This design was run with modified .lib files in place of the original ASAP7 PDK's. Gate delays, capacitances and power were changed (see the excerpt below), so these are not the results of the original ASAP7. The PDK's .lef, .gds and wire RC files are unchanged.

<file path="src/rtl/pdm_decimator.sv">
// pdm_decimator: 1-bit PDM stream to unsigned PCM via a 3rd-order CIC
// decimator (ratio 2^LOG2_R), with warm-up suppression of the first strobes.
module pdm_decimator #(
  parameter int unsigned LOG2_R = 6,
  parameter int unsigned OUT_W  = 16
) (
  input  logic             clk,
  input  logic             rst_n,
  input  logic             pdm_en,
  input  logic             pdm_in,
  output logic [OUT_W-1:0] pcm_out,
  output logic             pcm_valid
);

  localparam int unsigned GAIN_W = 3 * LOG2_R;
  localparam int unsigned W      = GAIN_W + 1;
  localparam int unsigned SHIFT  = GAIN_W - OUT_W;
  localparam logic [LOG2_R-1:0] CNT_LAST = '1;
  localparam logic [1:0]        WU_DONE  = 2'd3;

  logic [W-1:0]      i1, i2, i3;
  logic [W-1:0]      d1, d2, d3;
  logic [LOG2_R-1:0] dec_cnt;
  logic              dec_tick;
  logic [1:0]        wu;

  logic [W-1:0]      c1_c, c2_c, c3_c;
  logic [GAIN_W-1:0] sat_c;
  logic [OUT_W-1:0]  pcm_next_c;

  // Integrator chain, advanced only on enabled bit edges (modulo 2^W).
  always_ff @(posedge clk or negedge rst_n) begin
    if (!rst_n) begin
      i1 <= '0;
      i2 <= '0;
      i3 <= '0;
    end else if (pdm_en) begin
      i1 <= i1 + {{(W-1){1'b0}}, pdm_in};
      i2 <= i2 + i1;
      i3 <= i3 + i2;
    end
  end

  // Decimation counter and the one-cycle tick after each R-th enabled bit.
  always_ff @(posedge clk or negedge rst_n) begin
    if (!rst_n) begin
      dec_cnt  <= '0;
      dec_tick <= 1'b0;
    end else begin
      dec_tick <= pdm_en && (dec_cnt == CNT_LAST);
      if (pdm_en) begin
        dec_cnt <= dec_cnt + LOG2_R'(1);
      end
    end
  end

  // Comb differences and saturation of the full-scale R^3 case to R^3-1.
  always_comb begin
    c1_c       = i3 - d1;
    c2_c       = c1_c - d2;
    c3_c       = c2_c - d3;
    sat_c      = c3_c[W-1] ? {GAIN_W{1'b1}} : c3_c[GAIN_W-1:0];
    pcm_next_c = OUT_W'(sat_c >> SHIFT);
  end

  // Comb delay registers, updated once per decimated sample.
  always_ff @(posedge clk or negedge rst_n) begin
    if (!rst_n) begin
      d1 <= '0;
      d2 <= '0;
      d3 <= '0;
    end else if (dec_tick) begin
      d1 <= i3;
      d2 <= c1_c;
      d3 <= c2_c;
    end
  end

  // Output sample register, warm-up counter and strobe.
  always_ff @(posedge clk or negedge rst_n) begin
    if (!rst_n) begin
      pcm_out   <= '0;
      pcm_valid <= 1'b0;
      wu        <= '0;
    end else begin
      pcm_valid <= dec_tick && (wu == WU_DONE);
      if (dec_tick) begin
        pcm_out <= pcm_next_c;
        if (wu != WU_DONE) begin
          wu <= wu + 2'd1;
        end
      end
    end
  end

endmodule

</file>
<file path="config.mk">
export PLATFORM = asap7
export DESIGN_NAME = pdm_decimator
export DESIGN_NICKNAME = d
export VERILOG_FILES = /design/src/rtl/pdm_decimator.sv
export SDC_FILE = /design/constraint.sdc
export NUM_CORES = 1
export LEC_CHECK = 0
export BUFFER_PORTS_ARGS = -buffer_cell BUFx2_ASAP7_75t_R
export CORE_MARGIN = 1.2
export CORE_UTILIZATION = 30
export CORNER = WC
export CTS_BUF_LIST = BUFx8_ASAP7_75t_R
export DETAILED_ROUTE_END_ITERATION = 7
export GPL_ROUTABILITY_DRIVEN = 0
export PLACE_DENSITY_LB_ADDON = 0.12
export SYNTH_ARGS = -nofsm -noshare
export SYNTH_HDL_FRONTEND = slang
export SYNTH_SLANG_ARGS = --single-unit
export WC_NLDM_LIB_FILES = /design/modified/asap7sc7p5t_AO_RVT_SS_nldm_211120.lib /design/modified/asap7sc7p5t_INVBUF_RVT_SS_nldm_220122.lib /design/modified/asap7sc7p5t_OA_RVT_SS_nldm_211120.lib /design/modified/asap7sc7p5t_SIMPLE_RVT_SS_nldm_211120.lib /design/modified/asap7sc7p5t_SEQ_RVT_SS_nldm_220123.lib
</file>
<file path="constraint.sdc">
# times in ps, capacitances in fF
create_clock -name clk -period 1760 [get_ports clk]
set_clock_uncertainty 20 [all_clocks]
set_input_delay 352 -clock clk [delete_from_list [all_inputs] [get_ports clk]]
set_output_delay 352 -clock clk [all_outputs]
set_load 2 [all_outputs]
</file>
<file path="asap7_excerpts/config.mk">
# From asap7/config.mk (excerpt)
# The design's config.mk overrides what is set with ?=.
export DONT_USE_CELLS          = *x1p*_ASAP7* *xp*_ASAP7*
export DONT_USE_CELLS          += SDF* ICG*
export MIN_ROUTING_LAYER       ?= M2
export MIN_CLK_ROUTING_LAYER   ?= M4
export MAX_ROUTING_LAYER       ?= M7
</file>
<file path="asap7_excerpts/tech.lef">
# From asap7/lef/asap7_tech_1x_201209.lef (excerpt)
LAYER M1
  TYPE ROUTING ;
  DIRECTION VERTICAL ;
  PITCH 0.036 ;
  WIDTH 0.018 ;
END M1
LAYER M2
  TYPE ROUTING ;
  DIRECTION HORIZONTAL ;
  WIDTH 0.018 ;
  PITCH 0.045 0.036 ;
END M2
LAYER M3
  TYPE ROUTING ;
  DIRECTION VERTICAL ;
  PITCH 0.036 ;
  WIDTH 0.018 ;
END M3
LAYER M4
  TYPE ROUTING ;
  DIRECTION HORIZONTAL ;
  PITCH 0.048 ;
  WIDTH 0.024 ;
END M4
LAYER M5
  TYPE ROUTING ;
  DIRECTION VERTICAL ;
  PITCH 0.048 ;
  WIDTH 0.024 ;
END M5
LAYER M6
  TYPE ROUTING ;
  DIRECTION HORIZONTAL ;
  PITCH 0.064 ;
  WIDTH 0.032 ;
END M6
LAYER M7
  TYPE ROUTING ;
  DIRECTION VERTICAL ;
  PITCH 0.064 ;
  WIDTH 0.032 ;
  TYPE ROUTING ;
  DIRECTION VERTICAL ;
END M7
# From asap7/lef/asap7sc7p5t_28_R_1x_220121a.lef (excerpt)
SITE asap7sc7p5t
  CLASS CORE ;
  SIZE 0.054 BY 0.270 ;
END asap7sc7p5t
</file>
<file path="asap7_excerpts/setRC.tcl">
# From asap7/setRC.tcl (excerpt)
# Resistance in kohm and capacitance in fF, per um of wire. Final timing uses extracted values instead.
set_layer_rc -layer M2 -resistance 4.62311E-02 -capacitance 1.84542E-01
set_layer_rc -layer M3 -resistance 3.63251E-02 -capacitance 1.53955E-01
set_layer_rc -layer M4 -resistance 2.03083E-02 -capacitance 1.89434E-01
set_layer_rc -layer M5 -resistance 1.93005E-02 -capacitance 1.71593E-01
set_layer_rc -layer M6 -resistance 1.18619E-02 -capacitance 1.76146E-01
set_layer_rc -layer M7 -resistance 1.25311E-02 -capacitance 1.47030E-01
set_wire_rc -signal -resistance 3.23151E-02 -capacitance 1.73323E-01
set_wire_rc -clock -resistance 5.13971E-02 -capacitance 1.44549E-01
</file>
<file path="asap7_excerpts/modified/cells.lib">
/* modified .lib (not the original values) */
/* Excerpt of the modified library that the flow read. Cells: for some kinds of gate, the type with
   the most instances after synthesis (run 1). Some cells of the worst setup path after synthesis
   (run 1) are included. Some of that path's arcs have their delay table, with only the index points
   near the path's slews and loads. Where several tables fit an arc's edges, the slowest sets its
   delay; tables that set no delay on this path are left out. Further tables are examples, with
   their first few index points only. All files have the units and conditions of the first.
   Everything else is left out. */
/* /design/modified/asap7sc7p5t_AO_RVT_SS_nldm_211120.lib (modified) */
library (asap7sc7p5t_AO_RVT_SS_nldm_211120) {
  delay_model : table_lookup;
  capacitive_load_unit (1,ff);
  leakage_power_unit : "1pW";
  time_unit : "1ps";
  voltage_unit : "1V";
  nom_voltage : 0.63;
  lu_table_template (delay_template_7x7_x1) {
    variable_1 : input_net_transition;
    variable_2 : total_output_net_capacitance;
  }
  cell (AO21x1_ASAP7_75t_R) {
    area : 0.08748;
    leakage_power () {
      value : 1244.54;
    }
    pin (Y) {
      direction : output;
      function : "(A1 * A2) + (B)";
    }
    pin (A1) {
      direction : input;
      capacitance : 0.40646;
      rise_capacitance : 0.40646;
      fall_capacitance : 0.400577;
    }
    pin (A2) {
      direction : input;
      capacitance : 0.417319;
      rise_capacitance : 0.417131;
      fall_capacitance : 0.417319;
    }
    pin (B) {
      direction : input;
      capacitance : 0.418021;
      rise_capacitance : 0.415019;
      fall_capacitance : 0.418021;
    }
  }
  cell (AOI22x1_ASAP7_75t_R) {
    area : 0.1458;
    pin (Y) {
      direction : output;
      function : "(!A1 * !B1) + (!A1 * !B2) + (!A2 * !B1) + (!A2 * !B2)";
      timing () {
        related_pin : "B1";
        timing_sense : negative_unate;
        timing_type : combinational;
        when : "(!A1 * A2 * B2)";
        cell_rise (delay_template_7x7_x1) {
          index_1 ("10, 20, 40");
          index_2 ("0.72, 1.44, 2.88");
          values ( \
            "19.7243, 24.3926, 33.6494", \
            "22.3624, 27.0575, 36.3163", \
            "27.1063, 32.1849, 41.4968" \
          );
        }
      }
    }
    pin (A1) {
      direction : input;
      capacitance : 0.780248;
      rise_capacitance : 0.780248;
      fall_capacitance : 0.769908;
    }
    pin (A2) {
      direction : input;
      capacitance : 0.886451;
      rise_capacitance : 0.886451;
      fall_capacitance : 0.886096;
    }
    pin (B1) {
      direction : input;
      capacitance : 0.711891;
      rise_capacitance : 0.711891;
      fall_capacitance : 0.709618;
    }
    pin (B2) {
      direction : input;
      capacitance : 0.820297;
      rise_capacitance : 0.812705;
      fall_capacitance : 0.820297;
    }
  }
}
/* /design/modified/asap7sc7p5t_INVBUF_RVT_SS_nldm_220122.lib (modified) */
library (asap7sc7p5t_INVBUF_RVT_SS_nldm_211120) {
  lu_table_template (delay_template_7x7_x1) {
    variable_1 : input_net_transition;
    variable_2 : total_output_net_capacitance;
  }
  cell (BUFx2_ASAP7_75t_R) {
    area : 0.0729;
    leakage_power () {
      value : 999.527;
    }
    pin (Y) {
      direction : output;
      function : "A";
    }
    pin (A) {
      direction : input;
      capacitance : 0.37481;
      rise_capacitance : 0.37481;
      fall_capacitance : 0.374718;
    }
  }
  cell (BUFx6f_ASAP7_75t_R) {
    area : 0.1458;
    pin (Y) {
      direction : output;
      function : "A";
      timing () {
        related_pin : "A";
        timing_sense : positive_unate;
        timing_type : combinational;
        cell_fall (delay_template_7x7_x1) {
          index_1 ("5, 10, 20");
          index_2 ("5.76, 11.52");
          values ( \
            "35.1297, 42.5087", \
            "37.5225, 44.8371", \
            "42.1722, 49.5679" \
          );
        }
      }
    }
    pin (A) {
      direction : input;
      capacitance : 0.828238;
      rise_capacitance : 0.828238;
      fall_capacitance : 0.827335;
    }
  }
  cell (INVx1_ASAP7_75t_R) {
    area : 0.04374;
    leakage_power () {
      value : 374.794;
    }
    pin (Y) {
      direction : output;
      function : "!A";
      timing () {
        related_pin : "A";
        timing_sense : negative_unate;
        timing_type : combinational;
        cell_fall (delay_template_7x7_x1) {
          index_1 ("20, 40, 80, 160");
          index_2 ("0.72, 1.44, 2.88");
          values ( \
            "16.7848, 21.7516, 30.566", \
            "22.6333, 29.6522, 40.2245", \
            "30.523, 40.6412, 55.475", \
            "41.3043, 55.2759, 75.7164" \
          );
        }
      }
    }
    pin (A) {
      direction : input;
      capacitance : 0.497739;
      rise_capacitance : 0.497739;
      fall_capacitance : 0.497176;
    }
  }
}
/* /design/modified/asap7sc7p5t_OA_RVT_SS_nldm_211120.lib (modified) */
library (asap7sc7p5t_OA_RVT_SS_nldm_211120) {
  lu_table_template (delay_template_7x7_x1) {
    variable_1 : input_net_transition;
    variable_2 : total_output_net_capacitance;
  }
  cell (OA21x2_ASAP7_75t_R) {
    area : 0.10206;
    leakage_power () {
      value : 1796.89;
    }
    pin (Y) {
      direction : output;
      function : "(A1 * B) + (A2 * B)";
    }
    pin (A1) {
      direction : input;
      capacitance : 0.395014;
      rise_capacitance : 0.391415;
      fall_capacitance : 0.395014;
    }
    pin (A2) {
      direction : input;
      capacitance : 0.418051;
      rise_capacitance : 0.418051;
      fall_capacitance : 0.417452;
    }
    pin (B) {
      direction : input;
      capacitance : 0.409338;
      rise_capacitance : 0.409338;
      fall_capacitance : 0.404671;
    }
  }
  cell (OAI21x1_ASAP7_75t_R) {
    area : 0.11664;
    pin (Y) {
      direction : output;
      function : "(!A1 * !A2) + (!B)";
      timing () {
        related_pin : "B";
        timing_sense : negative_unate;
        timing_type : combinational;
        when : "(!A1 * A2)";
        cell_rise (delay_template_7x7_x1) {
          index_1 ("10, 20, 40");
          index_2 ("0.72, 1.44, 2.88");
          values ( \
            "12.1025, 15.0576, 20.9008", \
            "15.8837, 19.4792, 25.2996", \
            "20.967, 25.9886, 33.762" \
          );
        }
      }
    }
    pin (A1) {
      direction : input;
      capacitance : 0.791745;
      rise_capacitance : 0.791745;
      fall_capacitance : 0.78423;
    }
    pin (A2) {
      direction : input;
      capacitance : 0.673263;
      rise_capacitance : 0.673263;
      fall_capacitance : 0.671824;
    }
    pin (B) {
      direction : input;
      capacitance : 0.899021;
      rise_capacitance : 0.898313;
      fall_capacitance : 0.899021;
    }
  }
}
/* /design/modified/asap7sc7p5t_SIMPLE_RVT_SS_nldm_211120.lib (modified) */
library (asap7sc7p5t_SIMPLE_RVT_SS_nldm_211120) {
  lu_table_template (delay_template_7x7_x1) {
    variable_1 : input_net_transition;
    variable_2 : total_output_net_capacitance;
  }
  power_lut_template (power_template_7x7_x1) {
    variable_1 : input_transition_time;
    variable_2 : total_output_net_capacitance;
  }
  cell (AND2x2_ASAP7_75t_R) {
    area : 0.08748;
    leakage_power () {
      value : 2010.03;
    }
    pin (Y) {
      direction : output;
      function : "(A * B)";
      internal_power () {
        related_pin : "B";
        rise_power (power_template_7x7_x1) {
          index_1 ("5, 10");
          index_2 ("1.44, 2.88, 5.76");
          values ( \
            "0.170783, 0.178225, 0.184833", \
            "0.168694, 0.175643, 0.182432" \
          );
        }
      }
    }
    pin (A) {
      direction : input;
      capacitance : 0.451971;
      rise_capacitance : 0.451971;
      fall_capacitance : 0.441526;
    }
    pin (B) {
      direction : input;
      capacitance : 0.495292;
      rise_capacitance : 0.494787;
      fall_capacitance : 0.495292;
    }
  }
  cell (AND5x1_ASAP7_75t_R) {
    area : 0.11664;
    pin (Y) {
      direction : output;
      function : "(A * B * C * D * E)";
      timing () {
        related_pin : "D";
        timing_sense : positive_unate;
        timing_type : combinational;
        cell_rise (delay_template_7x7_x1) {
          index_1 ("10, 20");
          index_2 ("5.76, 11.52");
          values ( \
            "130.011, 183.266", \
            "133.022, 186.281" \
          );
        }
      }
    }
    pin (A) {
      direction : input;
      capacitance : 0.485834;
      rise_capacitance : 0.48407;
      fall_capacitance : 0.485834;
    }
    pin (B) {
      direction : input;
      capacitance : 0.437417;
      rise_capacitance : 0.437417;
      fall_capacitance : 0.427863;
    }
    pin (C) {
      direction : input;
      capacitance : 0.43608;
      rise_capacitance : 0.43608;
      fall_capacitance : 0.424821;
    }
    pin (D) {
      direction : input;
      capacitance : 0.435789;
      rise_capacitance : 0.435789;
      fall_capacitance : 0.425156;
    }
    pin (E) {
      direction : input;
      capacitance : 0.474189;
      rise_capacitance : 0.474189;
      fall_capacitance : 0.46124;
    }
  }
  cell (FAx1_ASAP7_75t_R) {
    area : 0.20412;
    pin (CON) {
      direction : output;
      function : "(!A * !B) + (!A * !CI) + (!B * !CI)";
      timing () {
        related_pin : "CI";
        timing_sense : negative_unate;
        timing_type : combinational;
        when : "(!A * B)";
        cell_rise (delay_template_7x7_x1) {
          index_1 ("20, 40, 80");
          index_2 ("1.44, 2.88");
          values ( \
            "35.7215, 51.7658", \
            "40.8848, 57.0921", \
            "51.7224, 67.7569" \
          );
        }
      }
    }
    pin (SN) {
      direction : output;
      function : "(A * B * !CI) + (A * !B * CI) + (!A * B * CI) + (!A * !B * !CI)";
    }
    pin (A) {
      direction : input;
      capacitance : 1.16018;
      rise_capacitance : 1.16018;
      fall_capacitance : 1.1579;
    }
    pin (B) {
      direction : input;
      capacitance : 1.26944;
      rise_capacitance : 1.26874;
      fall_capacitance : 1.26944;
    }
    pin (CI) {
      direction : input;
      capacitance : 0.963309;
      rise_capacitance : 0.960135;
      fall_capacitance : 0.963309;
    }
  }
  cell (MAJx2_ASAP7_75t_R) {
    area : 0.13122;
    leakage_power () {
      value : 1103.17;
    }
    pin (Y) {
      direction : output;
      function : "(A * B) + (A * C) + (B * C)";
    }
    pin (A) {
      direction : input;
      capacitance : 0.383557;
      rise_capacitance : 0.38336;
      fall_capacitance : 0.383557;
    }
    pin (B) {
      direction : input;
      capacitance : 0.721899;
      rise_capacitance : 0.716103;
      fall_capacitance : 0.721899;
    }
    pin (C) {
      direction : input;
      capacitance : 0.609008;
      rise_capacitance : 0.609008;
      fall_capacitance : 0.607831;
    }
  }
  cell (NAND2x1_ASAP7_75t_R) {
    area : 0.08748;
    leakage_power () {
      value : 479.353;
    }
    pin (Y) {
      direction : output;
      function : "(!A) + (!B)";
      timing () {
        related_pin : "A";
        timing_sense : negative_unate;
        timing_type : combinational;
        cell_rise (delay_template_7x7_x1) {
          index_1 ("5, 10, 20");
          index_2 ("0.72, 1.44");
          values ( \
            "14.6433, 19.2865", \
            "16.2518, 20.9348", \
            "19.7125, 24.3672" \
          );
        }
      }
    }
    pin (A) {
      direction : input;
      capacitance : 0.887903;
      rise_capacitance : 0.887903;
      fall_capacitance : 0.856723;
    }
    pin (B) {
      direction : input;
      capacitance : 0.887466;
      rise_capacitance : 0.887378;
      fall_capacitance : 0.887466;
    }
  }
  cell (NOR2x1_ASAP7_75t_R) {
    area : 0.08748;
    leakage_power () {
      value : 1122.6;
    }
    pin (Y) {
      direction : output;
      function : "(!A * !B)";
      timing () {
        related_pin : "A";
        timing_sense : negative_unate;
        timing_type : combinational;
        cell_fall (delay_template_7x7_x1) {
          index_1 ("20, 40, 80, 160");
          index_2 ("0.72, 1.44");
          values ( \
            "25.2384, 30.6211", \
            "34.3051, 41.1001", \
            "47.2443, 56.377", \
            "65.7117, 78.3126" \
          );
        }
      }
    }
    pin (A) {
      direction : input;
      capacitance : 0.761566;
      rise_capacitance : 0.739605;
      fall_capacitance : 0.761566;
    }
    pin (B) {
      direction : input;
      capacitance : 0.77408;
      rise_capacitance : 0.77408;
      fall_capacitance : 0.772684;
    }
  }
  cell (OR3x1_ASAP7_75t_R) {
    area : 0.08748;
    leakage_power () {
      value : 612.887;
    }
    pin (Y) {
      direction : output;
      function : "(A) + (B) + (C)";
    }
    pin (A) {
      direction : input;
      capacitance : 0.510736;
      rise_capacitance : 0.510736;
      fall_capacitance : 0.510048;
    }
    pin (B) {
      direction : input;
      capacitance : 0.47514;
      rise_capacitance : 0.469007;
      fall_capacitance : 0.47514;
    }
    pin (C) {
      direction : input;
      capacitance : 0.475624;
      rise_capacitance : 0.467316;
      fall_capacitance : 0.475624;
    }
  }
  cell (OR5x1_ASAP7_75t_R) {
    area : 0.11664;
    pin (Y) {
      direction : output;
      function : "(A) + (B) + (C) + (D) + (E)";
      timing () {
        related_pin : "D";
        timing_sense : positive_unate;
        timing_type : combinational;
        cell_fall (delay_template_7x7_x1) {
          index_1 ("5, 10, 20, 40");
          index_2 ("0.72, 1.44");
          values ( \
            "60.505, 66.6695", \
            "61.4832, 67.6487", \
            "63.1806, 69.3447", \
            "66.0444, 72.2036" \
          );
        }
      }
    }
    pin (A) {
      direction : input;
      capacitance : 0.449244;
      rise_capacitance : 0.449244;
      fall_capacitance : 0.447308;
    }
    pin (B) {
      direction : input;
      capacitance : 0.404307;
      rise_capacitance : 0.398508;
      fall_capacitance : 0.404307;
    }
    pin (C) {
      direction : input;
      capacitance : 0.40287;
      rise_capacitance : 0.395321;
      fall_capacitance : 0.40287;
    }
    pin (D) {
      direction : input;
      capacitance : 0.404061;
      rise_capacitance : 0.395168;
      fall_capacitance : 0.404061;
    }
    pin (E) {
      direction : input;
      capacitance : 0.438653;
      rise_capacitance : 0.428841;
      fall_capacitance : 0.438653;
    }
  }
  cell (TIEHIx1_ASAP7_75t_R) {
    area : 0.04374;
    leakage_power () {
      value : 0.677112;
    }
    pin (H) {
      direction : output;
      function : "1";
    }
  }
  cell (XNOR2x2_ASAP7_75t_R) {
    area : 0.16038;
    leakage_power () {
      value : 2656.77;
    }
    pin (Y) {
      direction : output;
      function : "(A * B) + (!A * !B)";
      timing () {
        related_pin : "B";
        timing_sense : positive_unate;
        timing_type : combinational;
        when : "A";
        cell_fall (delay_template_7x7_x1) {
          index_1 ("5, 10, 20, 40, 80, 160, 320");
          index_2 ("1.44, 2.88");
          values ( \
            "36.2687, 41.3214", \
            "37.4006, 42.456", \
            "39.5061, 44.5734", \
            "43.71, 48.7601", \
            "51.0075, 56.2", \
            "61.4742, 67.0025", \
            "75.6614, 81.7727" \
          );
        }
      }
      timing () {
        related_pin : "B";
        timing_sense : negative_unate;
        timing_type : combinational;
        when : "!A";
        cell_fall (delay_template_7x7_x1) {
          index_1 ("10, 20, 40, 80, 160, 320");
          index_2 ("1.44, 2.88, 5.76");
          values ( \
            "48.1679, 53.2725, 61.4904", \
            "50.9159, 56.01, 64.2403", \
            "55.8425, 60.9451, 69.1675", \
            "62.8746, 67.9477, 76.1684", \
            "73.5121, 78.5881, 86.7784", \
            "88.8491, 93.9147, 102.148" \
          );
        }
      }
      internal_power () {
        related_pin : "B";
        when : "!A";
        rise_power (power_template_7x7_x1) {
          index_1 ("5, 10");
          index_2 ("1.44, 2.88, 5.76");
          values ( \
            "0.368156, 0.373408, 0.378493", \
            "0.364787, 0.369929, 0.375033" \
          );
        }
      }
    }
    pin (A) {
      direction : input;
      capacitance : 0.775884;
      rise_capacitance : 0.775184;
      fall_capacitance : 0.775884;
    }
    pin (B) {
      direction : input;
      capacitance : 0.73856;
      rise_capacitance : 0.73856;
      fall_capacitance : 0.665337;
    }
  }
}
/* /design/modified/asap7sc7p5t_SEQ_RVT_SS_nldm_220123.lib (modified) */
library (asap7sc7p5t_SEQ_RVT_SS_nldm_220123) {
  lu_table_template (delay_template_7x7) {
    variable_1 : input_net_transition;
    variable_2 : total_output_net_capacitance;
  }
  power_lut_template (passive_power_template_7x1) {
    variable_1 : input_transition_time;
  }
  cell (DFFASRHQNx1_ASAP7_75t_R) {
    area : 0.37908;
    leakage_power () {
      value : 1842.02;
    }
    pin (QN) {
      direction : output;
      function : "IQN";
      timing () {
        related_pin : "CLK";
        timing_sense : non_unate;
        timing_type : rising_edge;
        cell_fall (delay_template_7x7) {
          index_1 ("5, 10");
          index_2 ("1.44, 2.88, 5.76");
          values ( \
            "129.166, 149.607, 179.199", \
            "131.834, 152.28, 181.852" \
          );
        }
      }
    }
    pin (CLK) {
      direction : input;
      capacitance : 0.321147;
      rise_capacitance : 0.321147;
      fall_capacitance : 0.320713;
      internal_power () {
        when : "(!D * !RESETN * !SETN * !QN)";
        rise_power (passive_power_template_7x1) {
          index_1 ("5, 10");
          values ( \
            "0.265335, 0.26337" \
          );
        }
      }
    }
    pin (D) {
      direction : input;
      capacitance : 0.39058;
      rise_capacitance : 0.39058;
      fall_capacitance : 0.386053;
    }
    pin (RESETN) {
      direction : input;
      capacitance : 0.520979;
      rise_capacitance : 0.520979;
      fall_capacitance : 0.518789;
    }
    pin (SETN) {
      direction : input;
      capacitance : 0.759543;
      rise_capacitance : 0.759543;
      fall_capacitance : 0.759166;
    }
    ff (IQN,IQNN) {
      clear : "!SETN";
      clocked_on : "CLK";
      next_state : "!D";
      preset : "!RESETN";
    }
  }
}
</file>
The following results are with the modified .lib, not the original.
Word-level counts from Yosys, hierarchy flattened:

Index checks and enable logic that the tools add are counted.

* bits in registers: 140
* input port bits: 4
* output and inout port bits: 17
* word-level logic and storage cells: 26

* $add $sub $neg: 8
* eq/ne operators: 3
* multiplexer cells: 1
* reduce and logical (&&, ||, !) cells: 3

Operators with widths (count)
* $sub 19x19->19: 3
* $add 19x19->19: 2
* $add 19x1->19: 1
* $mux 18: 1
* $add 6x1->6 const B: 1
* $eq 6x6->1 const B: 1
* $add 2x1->2 const B: 1
* $eq 2x2->1 const B: 1
* $logic_and 1x1->1: 2
* $ne 2x2->1 const B: 1
* $reduce_and 2->1: 1

Logic depth before layout (Yosys ltp):

Gate-level depths: netlist (run 1).

* word-level depth: 4
* depth in mapped cells: 26
* gate-level depth less buffers: 24

Worst setup path before layout (run 1):

Ideal clock, no wire load.

* kind: register to register
* start point: reg i3[0]
* end point: reg pcm_out[10]
* arrival time: 1290.8 ps
* required time: 1682.4 ps
* setup slack: 391.5 ps
* stages on the path, launching flop included: 26
* buffers on the path: 2
* cells stage by stage: DFFASRHQNx1 -> INVx1 -> NOR2x1 -> FAx1 -> XNOR2x2 -> XNOR2x2 -> FAx1 -> INVx1 -> FAx1 -> INVx1 -> OA211x2 -> OAI21x1 -> AO33x2 -> AO33x2 -> AO221x1 -> AO31x2 -> AND5x1 -> NOR2x1 -> XOR2x2 -> XNOR2x2 -> OR5x1 -> OA221x2 -> AO21x1 -> BUFx6f -> BUFx12f -> AOI22x1

* longest elaborated chain between the ends: 4

RTL lines
* start, declared: line 21 `logic [W-1:0] i1, i2, i3;`
* start signal, assigned: line 40 `i3 <= i3 + i2;`
* $sub 19x19->19: line 59 `c1_c = i3 - d1;`
* $sub 19x19->19: line 60 `c2_c = c1_c - d2;`
* $sub 19x19->19: line 61 `c3_c = c2_c - d3;`
* $mux 18: line 62 `sat_c = c3_c[W-1] ? {GAIN_W{1'b1}} : c3_c[GAIN_W-1:0];`
* end signal, assigned: line 88 `pcm_out <= pcm_next_c;`
* end, declared: line 11 `output logic [OUT_W-1:0] pcm_out,`

No other way between the ends.
A chain may end at the register's enable or synchronous reset.

Worst setup path in the final report (run 1):

* start point: reg i3[0]
* end point: reg pcm_out[4]

The elaborated chain is that of the path after synthesis.

The excerpt's cells in the synthesized netlist (run 1):

Cells by type
* DFFASRHQNx1: count 140, area of all instances 53.071 um^2
* BUFx2: count 125, area of all instances 9.112 um^2
* AND2x2: count 109, area of all instances 9.535 um^2
* XNOR2x2: count 107, area of all instances 17.161 um^2
* INVx1: count 99, area of all instances 4.330 um^2
* NAND2x1: count 82, area of all instances 7.173 um^2
* OA21x2: count 58, area of all instances 5.919 um^2
* AO21x1: count 55, area of all instances 4.811 um^2
* MAJx2: count 51, area of all instances 6.692 um^2
* OR3x1: count 34, area of all instances 2.974 um^2
* NOR2x1: count 30, area of all instances 2.624 um^2
* OAI21x1: count 28, area of all instances 3.266 um^2
* AOI22x1: count 21, area of all instances 3.062 um^2
* FAx1: count 15, area of all instances 3.062 um^2
* BUFx6f: count 3, area of all instances 0.437 um^2
* AND5x1: count 3, area of all instances 0.350 um^2
* OR5x1: count 3, area of all instances 0.350 um^2
* TIEHIx1: count 1, area of all instances 0.044 um^2
* types not in the excerpt (30): count 255, area of all instances 34.671 um^2
* all cells: count 1219, area of all instances 168.647 um^2

Cell delays on the worst setup path before layout (run 1):

Ideal clock, no wire load.

* kind: register to register
* clock arrival at the launching flip-flop: 0.0 ps

Arc by arc
* DFFASRHQNx1: timing arc CLK->QN, edge in and out rise->fall, input slew 0.0 ps, fanout 4, load capacitance 2.76 fF, cell delay 145.3 ps
* INVx1: timing arc A->Y, edge in and out fall->rise, input slew 84.8 ps, fanout 3, load capacitance 1.55 fF, cell delay 47.7 ps
* NOR2x1: timing arc A->Y, edge in and out rise->fall, input slew 57.5 ps, fanout 1, load capacitance 0.96 fF, cell delay 42.6 ps
* FAx1: timing arc CI->CON, edge in and out fall->rise, input slew 45.4 ps, fanout 3, load capacitance 2.11 fF, cell delay 49.9 ps
* XNOR2x2: timing arc B->Y, edge in and out rise->fall, input slew 83.2 ps, fanout 1, load capacitance 0.67 fF, cell delay 60.6 ps
* XNOR2x2: timing arc B->Y, edge in and out fall->fall, input slew 14.0 ps, fanout 2, load capacitance 2.16 fF, cell delay 40.8 ps
* FAx1: timing arc B->CON, edge in and out fall->rise, input slew 21.9 ps, fanout 1, load capacitance 0.50 fF, cell delay 28.3 ps
* INVx1: timing arc A->Y, edge in and out rise->fall, input slew 48.1 ps, fanout 1, load capacitance 0.96 fF, cell delay 26.8 ps
* FAx1: timing arc CI->CON, edge in and out fall->rise, input slew 27.5 ps, fanout 4, load capacitance 1.84 fF, cell delay 42.1 ps
* INVx1: timing arc A->Y, edge in and out rise->fall, input slew 72.7 ps, fanout 2, load capacitance 1.24 fF, cell delay 36.0 ps
* OA211x2: timing arc B->Y, edge in and out fall->fall, input slew 37.8 ps, fanout 1, load capacitance 0.90 fF, cell delay 74.4 ps
* OAI21x1: timing arc B->Y, edge in and out fall->rise, input slew 26.3 ps, fanout 1, load capacitance 0.39 fF, cell delay 15.6 ps
* [... 2 more ...]
* AO221x1: timing arc B2->Y, edge in and out rise->rise, input slew 28.1 ps, fanout 2, load capacitance 1.24 fF, cell delay 43.7 ps
* AO31x2: timing arc A3->Y, edge in and out rise->rise, input slew 29.0 ps, fanout 1, load capacitance 0.44 fF, cell delay 31.9 ps
* AND5x1: timing arc D->Y, edge in and out rise->rise, input slew 14.1 ps, fanout 3, load capacitance 1.99 fF, cell delay 96.4 ps
* NOR2x1: timing arc A->Y, edge in and out rise->fall, input slew 61.3 ps, fanout 1, load capacitance 0.77 fF, cell delay 41.7 ps
* XOR2x2: timing arc B->Y, edge in and out fall->rise, input slew 39.4 ps, fanout 3, load capacitance 1.57 fF, cell delay 54.9 ps
* XNOR2x2: timing arc B->Y, edge in and out rise->fall, input slew 19.1 ps, fanout 3, load capacitance 1.52 fF, cell delay 51.0 ps
* OR5x1: timing arc D->Y, edge in and out fall->fall, input slew 19.1 ps, fanout 2, load capacitance 1.43 fF, cell delay 69.1 ps
* OA221x2: timing arc B2->Y, edge in and out fall->fall, input slew 29.7 ps, fanout 1, load capacitance 0.42 fF, cell delay 61.9 ps
* AO21x1: timing arc B->Y, edge in and out fall->fall, input slew 19.7 ps, fanout 1, load capacitance 0.83 fF, cell delay 35.9 ps
* BUFx6f: timing arc A->Y, edge in and out fall->fall, input slew 16.8 ps, fanout 7, load capacitance 6.31 fF, cell delay 41.4 ps
* BUFx12f: timing arc A->Y, edge in and out fall->fall, input slew 23.5 ps, fanout 10, load capacitance 7.10 fF, cell delay 40.7 ps
* AOI22x1: timing arc B1->Y, edge in and out fall->rise, input slew 18.5 ps, fanout 1, load capacitance 0.39 fF, cell delay 19.8 ps

* arrival time: 1290.8 ps
* required time: 1682.4 ps
* setup slack: 391.5 ps

The following results are with the modified .lib, not the original.
==> results_dict.tcl, run 1 <==
set metrics [dict create \
    postCtsSetupBuffers 0 \
    route.detailed.drc 0 \
    die_w_um 26.1 \
    min_path_type "reg -> reg" \
    max_cap_violations 0 \
    post-synth-top-count-cell "DFFASRHQNx1" \
    synth_top_cells_by_count "140 x DFFASRHQNx1, 125 x BUFx2, 109 x AND2x2, 107 x XNOR2x2, 99 x INVx1" \
    routed-via-count 9938 \
    die_height_um 26.1 \
    synth.yosys.warnings 1 \
    globalRouteTotalUtil_pct 5.25 \
    synth_comb_area_leader "compound AO/OA/AOI/OAI gates" \
    min_period_over_period_pct 83.0 \
    clock_sink_count 140 \
    worst_setup_hold_path_clk_slew_ps 28 \
    asyncSetResetFlopFracSynth_pct 100 \
    number_of_standard_cells_after_synthesis 1219 \
    nature_of_the_critical_path_endpoint "flop" \
    slew_headroom_pct 30.0 \
    clock_tree.buffer_depth 2 \
    synth_compound_area_share_pct 20.2 \
    finalSetupViolCount 0 \
    globalRoute.totalOverflow 0 \
    worst_reg_to_reg_setup_slack_ps 300 \
    min_delay_path_depth 1 \
    layout-area-overhead-vs-synth_pct 4.73 \
    ys_seq_elements 140 \
    worstSetupPathType "reg -> reg" \
    final_antenna_net_count 0 \
    cts_hold_repair.buffers 0 \
    distinct_cell_type_count_of_the_synthesized_netlist 48 \
    via_count_of_the_first_global_routing_pass 9270 \
    cts.root.buffer_cell "BUFx8" \
    post_synth_instance_area_um2 169 \
    num_rows 87 \
    tightestPinTransition_ps 224 \
    timing_hold_violations_final 0 \
    report.final.slew_viol_count 0 \
    status "finished, final reports clean" \
    grt_pass1_wl_mm 4.59 \
    detail_route.wl_per_cell_um 1.92 \
    pin_count_of_the_biggest_net_entering_global_routing 62 \
    largest_fanout_on_the_critical_path 16 \
    layout-drive-gt1-share_pct 41.1 \
    netlist.area_leader.share_pct 31.5 \
    synth-seq-area-share_pct 31.5 \
    boundaryPins 21 \
    overall_routed_net_length_mm 2.79 \
    tritoncts.num_buffers 17 \
    clock_tree_from_tritoncts "done" \
    unrepaired_setup_endpoints_after_global_routing "false" \
    layout.core_utilization_pct 31.8 \
    synth_area_leaders "DFFASRHQNx1 31%, XNOR2x2 10%, AND2x2 5.7%, BUFx2 5.4%, XOR2x2 4.8%" \
    drtPass1Iterations 4 \
    critPathRequiredTime_ps 1810 \
    crit_path_start_kind "flop" \
    synth-xor-area-share_pct 15.0 \
    syn_area_per_cell_um2 0.138 \
    fp.coreArea_um2 556 \
    floorplan.initialDensity_pct 30.4 \
    postCtsResizedCells 0 \
    ctsHtreeMaxLevel 4 \
    cp_data_arrival_time_ps 1510 \
    synth_largest_area_cell "DFFASRHQNx1" \
    achievable-frequency_mhz 685 \
    r2r_cells 24 \
    prevailing_post_synth_register_cell "DFFASRHQNx1" \
    source_to_sink_clock_delay_at_the_later_pin_of_the_worst_skew_pair_ps 121 \
    finalWorstPathRequiredPeriod_ps 1460 \
    synthAdderAreaFrac_pct 5.78 \
    totalNegativeSetupSlack_ps 0 \
    place_hpwl_mm 2.05 \
    finish.net_count 1293 \
    io_buffer_count 20 \
    drt_iter0_markers 162 \
    final.hold.worst_slack_ps 89.4 \
    num_antenna_cells 0 \
    detail_route.vias_per_cell 6.82 \
    simple_gate_fraction_of_synth_area_pct 19.1 \
    floorplan.die_area_um2 682 \
]
-- cells in the final DEF, fill, tap and decap left out, types with 19 or more instances in the layout --
cell type | Yosys | routed
AOI22x1 | 21 | 21
OR3x1 | 34 | 34
OR2x2 | 30 | 30
OAI21x1 | 28 | 28
OA211x2 | 32 | 32
AND2x2 | 109 | 109
NOR2x1 | 30 | 30
TIEHIx1 | 1 | 140
INVx1 | 99 | 99
OA21x2 | 58 | 58
XOR2x2 | 50 | 50
XNOR2x2 | 107 | 107
MAJx2 | 51 | 51
AND3x1 | 23 | 23
DFFASRHQNx1 | 140 | 140
BUFx2 | 125 | 19
BUFx8 | 0 | 21
NAND2x1 | 82 | 82
AO21x1 | 55 | 55
-- kinds of logic (layout without fill, tap and decap cells) --
group           Yosys count  after routing
simple gates            351            351
compound gates          274            274
buf+inv                 229            154
xor+xnor                158            158
flops                   140            140
fa+ha+maj                66             66
other cells               1            140
-- flip-flops by register name, indices dropped and copies added, names as in the netlist, 2 cells and up --
name and cells:
i3 19, d2 19, d3 19, pcm_out 16
i2 19, i1 19, dec_cnt 6, d1 19
wu 2
-- critical path: stages, from the launching register on --
cell	delay [ps]
DFFASRHQNx1	168
INVx1	55
NOR2x1	46
FAx1	52
XNOR2x2	61
XNOR2x2	42
FAx1	30
INVx1	28
FAx1	46
INVx1	41
OA211x2	78
OAI21x1	18
AO33x2	48
AO33x2	52
AO221x1	48
AO31x2	35
AND5x1	102
OR4x1	39
AND2x2	45
AND4x1	72
OR3x1	29
AND4x1	73
OAI22x1	29
AO21x1	105
AOI22x1	39
-- per-layer routing --
layer	global-route usage (%)	routed length (um)	vias to the layer above	share of wire (%)
M1	-	-	3982	-
M2	12.2	1250	5757	45
M3	10.3	1380	170	49
M4	1.59	107	29	3.8
M5	1.62	53	0	1.9
M6	0	0	0	0
M7	0	0	-	0
-- final cells by class --
| cell class | count | area [um2] |
|---|---|---|
| Clock inverter | 7 | 0.481 |
| Inverter | 99 | 4.34 |
| Clock buffer | 21 | 3.67 |
| Tie cell | 140 | 6.12 |
| Tap cell | 174 | 5.07 |
| Multi-Input combinational cell | 849 | 101 |
| Sequential cell | 140 | 53.1 |
| Fill cell | 2695 | 379 |
| Timing Repair Buffer | 27 | 2.55 |
-- path summary, 6_finish.rpt --
kind                            start          to
min                        pcm_out[8]  pcm_out[8]
max in group asynchronous       rst_n      i1[15]
min reg2reg                pcm_out[8]  pcm_out[8]
max                             i3[0]  pcm_out[4]
max reg2reg                     i3[0]  pcm_out[4]
min in group asynchronous       rst_n       wu[0]
-- metrics by stage --
step / setup WS, ps / instances / cell area, um2
after CTS: 293 / 1457 / 177
final: 300 / 1457 / 177
after floorplan: 392 / 1358 / 175
after global placement: 326 / 1429 / 172
after global routing: 232 / 1457 / 177
after detailed placement: 300 / 1429 / 172
Power of run 1 is left out: the tool's default activity adds up to more than one toggle a clock period on the data nets, which glitch-free logic cannot reach.
==> inputs of run 2 (changes only) <==
--- a/config.mk
+++ b/config.mk
@@ -5,6 +5,7 @@
 export SDC_FILE = /design/constraint.sdc
 export NUM_CORES = 1
 export LEC_CHECK = 0
+export ABC_AREA = 1
 export BUFFER_PORTS_ARGS = -buffer_cell BUFx2_ASAP7_75t_R
 export CORE_MARGIN = 1.2
 export CORE_UTILIZATION = 30
==> constraint.sdc (replaced) <==
# times in ps, capacitances in fF
create_clock -name clk -period 1530 [get_ports clk]
set_clock_uncertainty 20 [all_clocks]
set_input_delay 306 -clock clk [delete_from_list [all_inputs] [get_ports clk]]
set_output_delay 306 -clock clk [all_outputs]
set_load 2 [all_outputs]
The following results are with the modified .lib, not the original.
==> run 2 against run 1 <==
  * Final area up 0.97%
  * Fmax up 25%
  * First-iteration DRC count up 19%
  * Sequential cell count unchanged
  * Synthesized cell count up 12%
  * Via count down 4.7%
  * Hold slack better by 7.3 ps
  * Global-route usage down 0.41 points
  * Register-to-register slack better by 64 ps
  * Utilization down 0.42 points
  * Die area up 2.0%
  * Area after synthesis up 2.2%
==> results_dict.tcl, run 2 <==
set metrics [dict create \
    status "finished, final reports clean" \
    place_hpwl_mm 1.99 \
    m4RoutedLength_um 70 \
    netlist.area_leader.share_pct 30.8 \
    nature_of_the_critical_path_endpoint "flop" \
    worst_setup_hold_path_clk_slew_ps 28 \
    synth-seq-area-share_pct 30.8 \
    die_w_um 26.4 \
    critical_path.startpoint "i3[0]" \
    finalSetupViolCount 0 \
    postCtsSetupBuffers 0 \
    boundaryPins 21 \
    layout-area-overhead-vs-synth_pct 3.49 \
    synth_largest_area_cell "DFFASRHQNx1" \
    clock_sink_count 140 \
    synth.yosys.warnings 1 \
    num_antenna_cells 0 \
    syn_area_per_cell_um2 0.126 \
    postCtsResizedCells 0 \
    die_height_um 26.4 \
    drt_iter0_markers 192 \
    num_rows 88 \
    detail_route.wl_per_cell_um 1.65 \
    ys_seq_elements 140 \
    worst_reg_to_reg_setup_slack_ps 364 \
    ctsHtreeMaxLevel 4 \
    globalRoute.totalOverflow 0 \
    final_antenna_net_count 0 \
    overall_routed_net_length_mm 2.60 \
    max_cap_violations 0 \
    fillerInstances 2759 \
    layout.area.seq_um2 53.1 \
    via_count_of_the_first_global_routing_pass 9100 \
    route.detailed.drc 0 \
    grt_pass1_wl_mm 4.34 \
    finalWorstPathRequiredPeriod_ps 1166 \
    cpMaxStageDelayCell "DFFASRHQNx1" \
    achievable-frequency_mhz 858 \
    finish.net_count 1410 \
    post-route-worst-setup-slack_ps 364 \
    cp_data_arrival_time_ps 1227 \
    path_common_cell "FAx1" \
    timing_hold_violations_final 0 \
    worstSetupPathType "reg -> reg" \
    largest_fanout_on_the_critical_path 13 \
    drtPass1Iterations 3 \
    number_of_standard_cells_after_synthesis 1365 \
    rr_endpoint "pcm_out[1]" \
    layout-drive-gt1-share_pct 21.8 \
    post-synth-top-count-cell "INVx1" \
    source_to_sink_clock_delay_at_the_later_pin_of_the_worst_skew_pair_ps 125 \
    fp.coreArea_um2 568 \
    prevailing_post_synth_register_cell "DFFASRHQNx1" \
    totalNegativeSetupSlack_ps 0 \
    unrepaired_setup_endpoints_after_global_routing "false" \
    slew_headroom_pct 26.5 \
    clock_tree_from_tritoncts "done" \
    critPathRequiredTime_ps 1591 \
    worst_r2r_startpoint "i3[0]" \
    report.final.slew_viol_count 0 \
    routed-via-count 9474 \
    clock_tree.buffer_depth 2 \
    preCtsSetupSlack_ps 347 \
    layout.cells.most_common "INVx1" \
    crit_cells 22 \
    critPathBufInv 4 \
    multiInputGateArea_um2 98.4 \
    floorplan.die_area_um2 695 \
    tritoncts.num_buffers 17 \
    post_synth_instance_area_um2 172 \
    slowest_delay_ps 176 \
    io_buffer_count 20 \
    tightestPinTransition_ps 235 \
    cts_hold_repair.buffers 0 \
    min_path_type "reg -> reg" \
    m3_length_mm 1.30 \
    endpoint "pcm_out[1]" \
    crit_path_start_kind "flop" \
    cts.root.buffer_cell "BUFx8" \
    asyncSetResetFlopFracSynth_pct 100 \
    synth_area_leaders "DFFASRHQNx1 31%, XOR2x2 11%, NOR2x1 7.4%, NAND2x1 7.4%, AOI21x1 7.0%" \
    distinct_cell_type_count_of_the_synthesized_netlist 38 \
    r2r_cells 22 \
    synth_top_cells_by_count "183 x INVx1, 148 x BUFx2, 146 x NOR2x1, 145 x NAND2x1, 140 x DFFASRHQNx1" \
    min_period_over_period_pct 76.2 \
    detail_route.vias_per_cell 6.00 \
    floorplan.initialDensity_pct 30.3 \
    pin_count_of_the_biggest_net_entering_global_routing 76 \
    wl_m2_mm 1.18 \
    globalRouteTotalUtil_pct 4.84 \
    critPathTopFamily "adder cells" \
    layout_common_cells "183 x INVx1, 146 x NOR2x1, 145 x NAND2x1" \
    list_of_cells_traversed_by_the_critical_path "NAND2x1, INVx1, FAx1, FAx1, FAx1, INVx1, FAx1, INVx1, FAx1, INVx1, FAx1, FAx1, OA21x2, OAI21x1, NAND2x1, AOI21x1, AOI21x1, OAI21x1, NAND3x1, NAND3x1, NAND2x2, AOI21x1" \
]
## run 2: cell count changes after synthesis, sizes merged, moves of 67 or more
cell   previous run  this run
INV              99       194
XOR2             50       117
NAND2            82       149
NOR2             30       150
XNOR2           108        38
AND2            110        12
AOI21            13       104
## run 2: kinds of logic (layout without fill, tap and decap cells)
| logic type | Yosys count | count (layout) | synth area share [%] |
|---|---|---|---|
| flip-flops | 140 | 140 | 30.8 |
| buffers and inverters | 352 | 250 | 12.1 |
| other | 1 | 140 | 0.0254 |
| AND/OR/NAND/NOR | 369 | 369 | 19.5 |
| AO/OA/AOI/OAI | 310 | 310 | 19.6 |
| adder cells (fa/ha/maj) | 38 | 38 | 3.53 |
| XOR/XNOR | 155 | 155 | 14.5 |
## run 2: metal layers
layer  track usage, %  share of wire, %  vias to the layer above
M7                  0                 0                        -
M4               1.41               2.7                       33
M3               9.66                50                      117
M5               1.44               1.8                        0
M1                  -                 -                     4036
M2               11.1                45                     5288
M6                  0                 0                        0
## run 2: stage by stage
step | std cells | hold slack (ps) | utilization, % | area (um2)
floorplan | 1504 | 92.2 | - | 178
global placement | 1548 | 96.0 | 30.6 | 174
detailed placement | 1548 | 97.5 | 30.6 | 174
CTS | 1578 | 97.8 | 31.4 | 178
global route | 1578 | 103 | 31.4 | 178
finish | 1578 | 96.7 | 31.4 | 178
## run 2: worst min path at each step
stage	from	end	slack (ps)	cells after the start
3_5_place_dp	d1[18]	d1[18]	97	1
5_1_grt	d1[18]	d1[18]	103	1
4_1_cts	d1[18]	d1[18]	98	1
6_report	d1[18]	d1[18]	97	1
2_1_floorplan	d1[18]	d1[18]	92	1
3_3_place_gp	d1[18]	d1[18]	96	1
## run 2: final cells by class
class,count,area share (%)
inverters,194,4.91
tie cells,140,3.43
multi-input cells,872,55.2
clock inverters,7,0.245
flip-flops and latches,140,29.8
clock buffers,23,2.26
repair buffers,26,1.36
well taps,176,2.88
Power of run 2 is left out for the same reason.
==> inputs of run 3 (changes only) <==
==> constraint.sdc (replaced) <==
# times in ps, capacitances in fF
create_clock -name clk -period 980 [get_ports clk]
set_clock_uncertainty 20 [all_clocks]
set_input_delay 196 -clock clk [delete_from_list [all_inputs] [get_ports clk]]
set_output_delay 196 -clock clk [all_outputs]
set_load 2 [all_outputs]
The following results are with the modified .lib, not the original.
==> run 3 against run 2 <==
  * The run now ends with setup timing unresolved
  * Global-route usage increased by 0.16 points
  * First-iteration DRC count decreased by 34%
  * Register-to-register slack got worse by 470 ps
  * Critical path type unchanged
==> results_dict.tcl, run 3 (synthesis results as in run 2) <==
set metrics [dict create \
    finalWorstPathRequiredPeriod_ps 1083 \
    max_cap_violations 0 \
    clock_tree_from_tritoncts "done" \
    layout.core_utilization_pct 33.7 \
    min_path_type "in -> async" \
    status "complete, but fails checks" \
    r2r_cells 27 \
    layout-area-overhead-vs-synth_pct 11.1 \
    globalRoute.totalOverflow 0 \
    pin_count_of_the_biggest_net_entering_global_routing 77 \
    layout_common_cells "181 x INVx1, 146 x NOR2x1, 145 x NAND2x1" \
    grt_pass1_wl_mm 4.49 \
    drt_iter0_markers 127 \
    finish.net_count 1501 \
    cts.root.buffer_cell "BUFx8" \
    drtPass1Iterations 4 \
    detail_route.wl_per_cell_um 1.60 \
    overall_routed_net_length_mm 2.67 \
    clock_sink_count 140 \
    floorplan.initialDensity_pct 30.3 \
    rr_endpoint "pcm_out[13]" \
    cp_data_arrival_time_ps 1140 \
    wl_m2_mm 1.18 \
    violations "setup timing" \
    die_w_um 26.4 \
    die_height_um 26.4 \
    worst_reg_to_reg_setup_slack_ps -103 \
    unrepaired_setup_endpoints_after_global_routing "true" \
    ctsHtreeMaxLevel 4 \
    fillerInstances 2773 \
    globalRouteTotalUtil_pct 5.00 \
    place_hpwl_mm 2.04 \
    worst_setup_hold_path_clk_slew_ps 28 \
    io_buffer_count 20 \
    final_antenna_net_count 0 \
    num_antenna_cells 0 \
    boundaryPins 21 \
    m3_length_mm 1.37 \
    detail_route.vias_per_cell 5.91 \
    num_rows 88 \
    nature_of_the_critical_path_endpoint "flop" \
    tritoncts.num_buffers 17 \
    critPathRequiredTime_ps 1037 \
    layout.cells.most_common "INVx1" \
    floorplan.die_area_um2 695 \
    largest_fanout_on_the_critical_path 3 \
    via_count_of_the_first_global_routing_pass 9683 \
    source_to_sink_clock_delay_at_the_later_pin_of_the_worst_skew_pair_ps 122 \
    clock_tree.buffer_depth 2 \
    m4RoutedLength_um 70 \
    slew_headroom_pct 30.8 \
    finalSetupViolCount 16 \
    crit_path_start_kind "flop" \
    min_period_over_period_pct 110 \
    routed-via-count 9857 \
    achievable-frequency_mhz 924 \
    worstSetupPathType "reg -> reg" \
    fp.coreArea_um2 568 \
    cts_hold_repair.buffers 0 \
    layout-drive-gt1-share_pct 26.7 \
    timing_hold_violations_final 0 \
    tightestPinTransition_ps 222 \
    post-route-worst-setup-slack_ps -103 \
    route.detailed.drc 0 \
    worst_r2r_startpoint "d1[0]" \
    report.final.slew_viol_count 0 \
]
run 3: per-stage QoR:
stage          instance area, um2  hold slack (ps)  worst slack, ps  setup TNS [ps]  cells
3_3_place_gp                  186             95.6             -141           -2165   1632
3_5_place_dp                  186             97.3             -151           -2305   1632
2_1_floorplan                 178             92.2             -122           -1681   1504
6_report                      191             44.9             -103           -1541   1668
5_1_grt                       191             32.4             -188           -2802   1668
4_1_cts                       191             44.8             -127           -1957   1666
run 3: repair_timing:
item | CTS | global route
pin swaps | 17 | 8
setup buffers | 4 | 2
resized for setup | 4 | 0
gates cloned | 1 | 0
endpoints found under the setup margin | 16 | 16
run 3: worst max-delay path by stage:
stage	from	to	slack, ps
after CTS	d1[0]	pcm_out[13]	-127
after global placement	d1[0]	pcm_out[0]	-141
after global routing	d1[0]	pcm_out[13]	-188
after detailed placement	d1[0]	pcm_out[0]	-151
after floorplan	i3[0]	pcm_out[10]	-122
final	d1[0]	pcm_out[13]	-103
run 3: cell type report:
| cell class | instances | area (um2) | area share, % |
|---|---|---|---|
| multi-input cells | 873 | 98.6 | 51.5 |
| flip-flops and latches | 140 | 53.1 | 27.7 |
| repair buffers | 116 | 15.5 | 8.12 |
| inverters | 194 | 8.79 | 4.59 |
| tie cells | 140 | 6.12 | 3.20 |
| well taps | 176 | 5.13 | 2.68 |
| clock buffers | 21 | 3.67 | 1.92 |
| clock inverters | 8 | 0.510 | 0.266 |
run 3: worst max-delay path, stage by stage, from the launching register on:
cell,delay [ps]
DFFASRHQNx1,138
INVx1,40
NAND2x1,25
INVx2,19
FAx1,78
FAx1,46
FAx1,31
INVx1,28
FAx1,30
INVx1,36
FAx1,66
INVx1,36
FAx1,47
BUFx6f,51
NAND2x1,11
INVx1,22
AOI21x1,17
AOI21x1,25
OAI21x1,31
AOI21x1,30
NAND2x1,22
AOI21x1,27
NAND2x1,21
AOI21x1,29
NOR2x1,31
XOR2x2,48
AOI21x1,13
AOI21x1,18
run 3: per-layer routing:
metal | vias up | global-route usage [%] | part of all wire [%]
M7 | - | 0 | 0
M6 | 0 | 0 | 0
M5 | 0 | 1.43 | 1.8
M4 | 28 | 1.52 | 2.6
M3 | 102 | 10.3 | 51
M2 | 5511 | 11.0 | 44
M1 | 4216 | - | -
Power of run 3 is left out for the same reason.
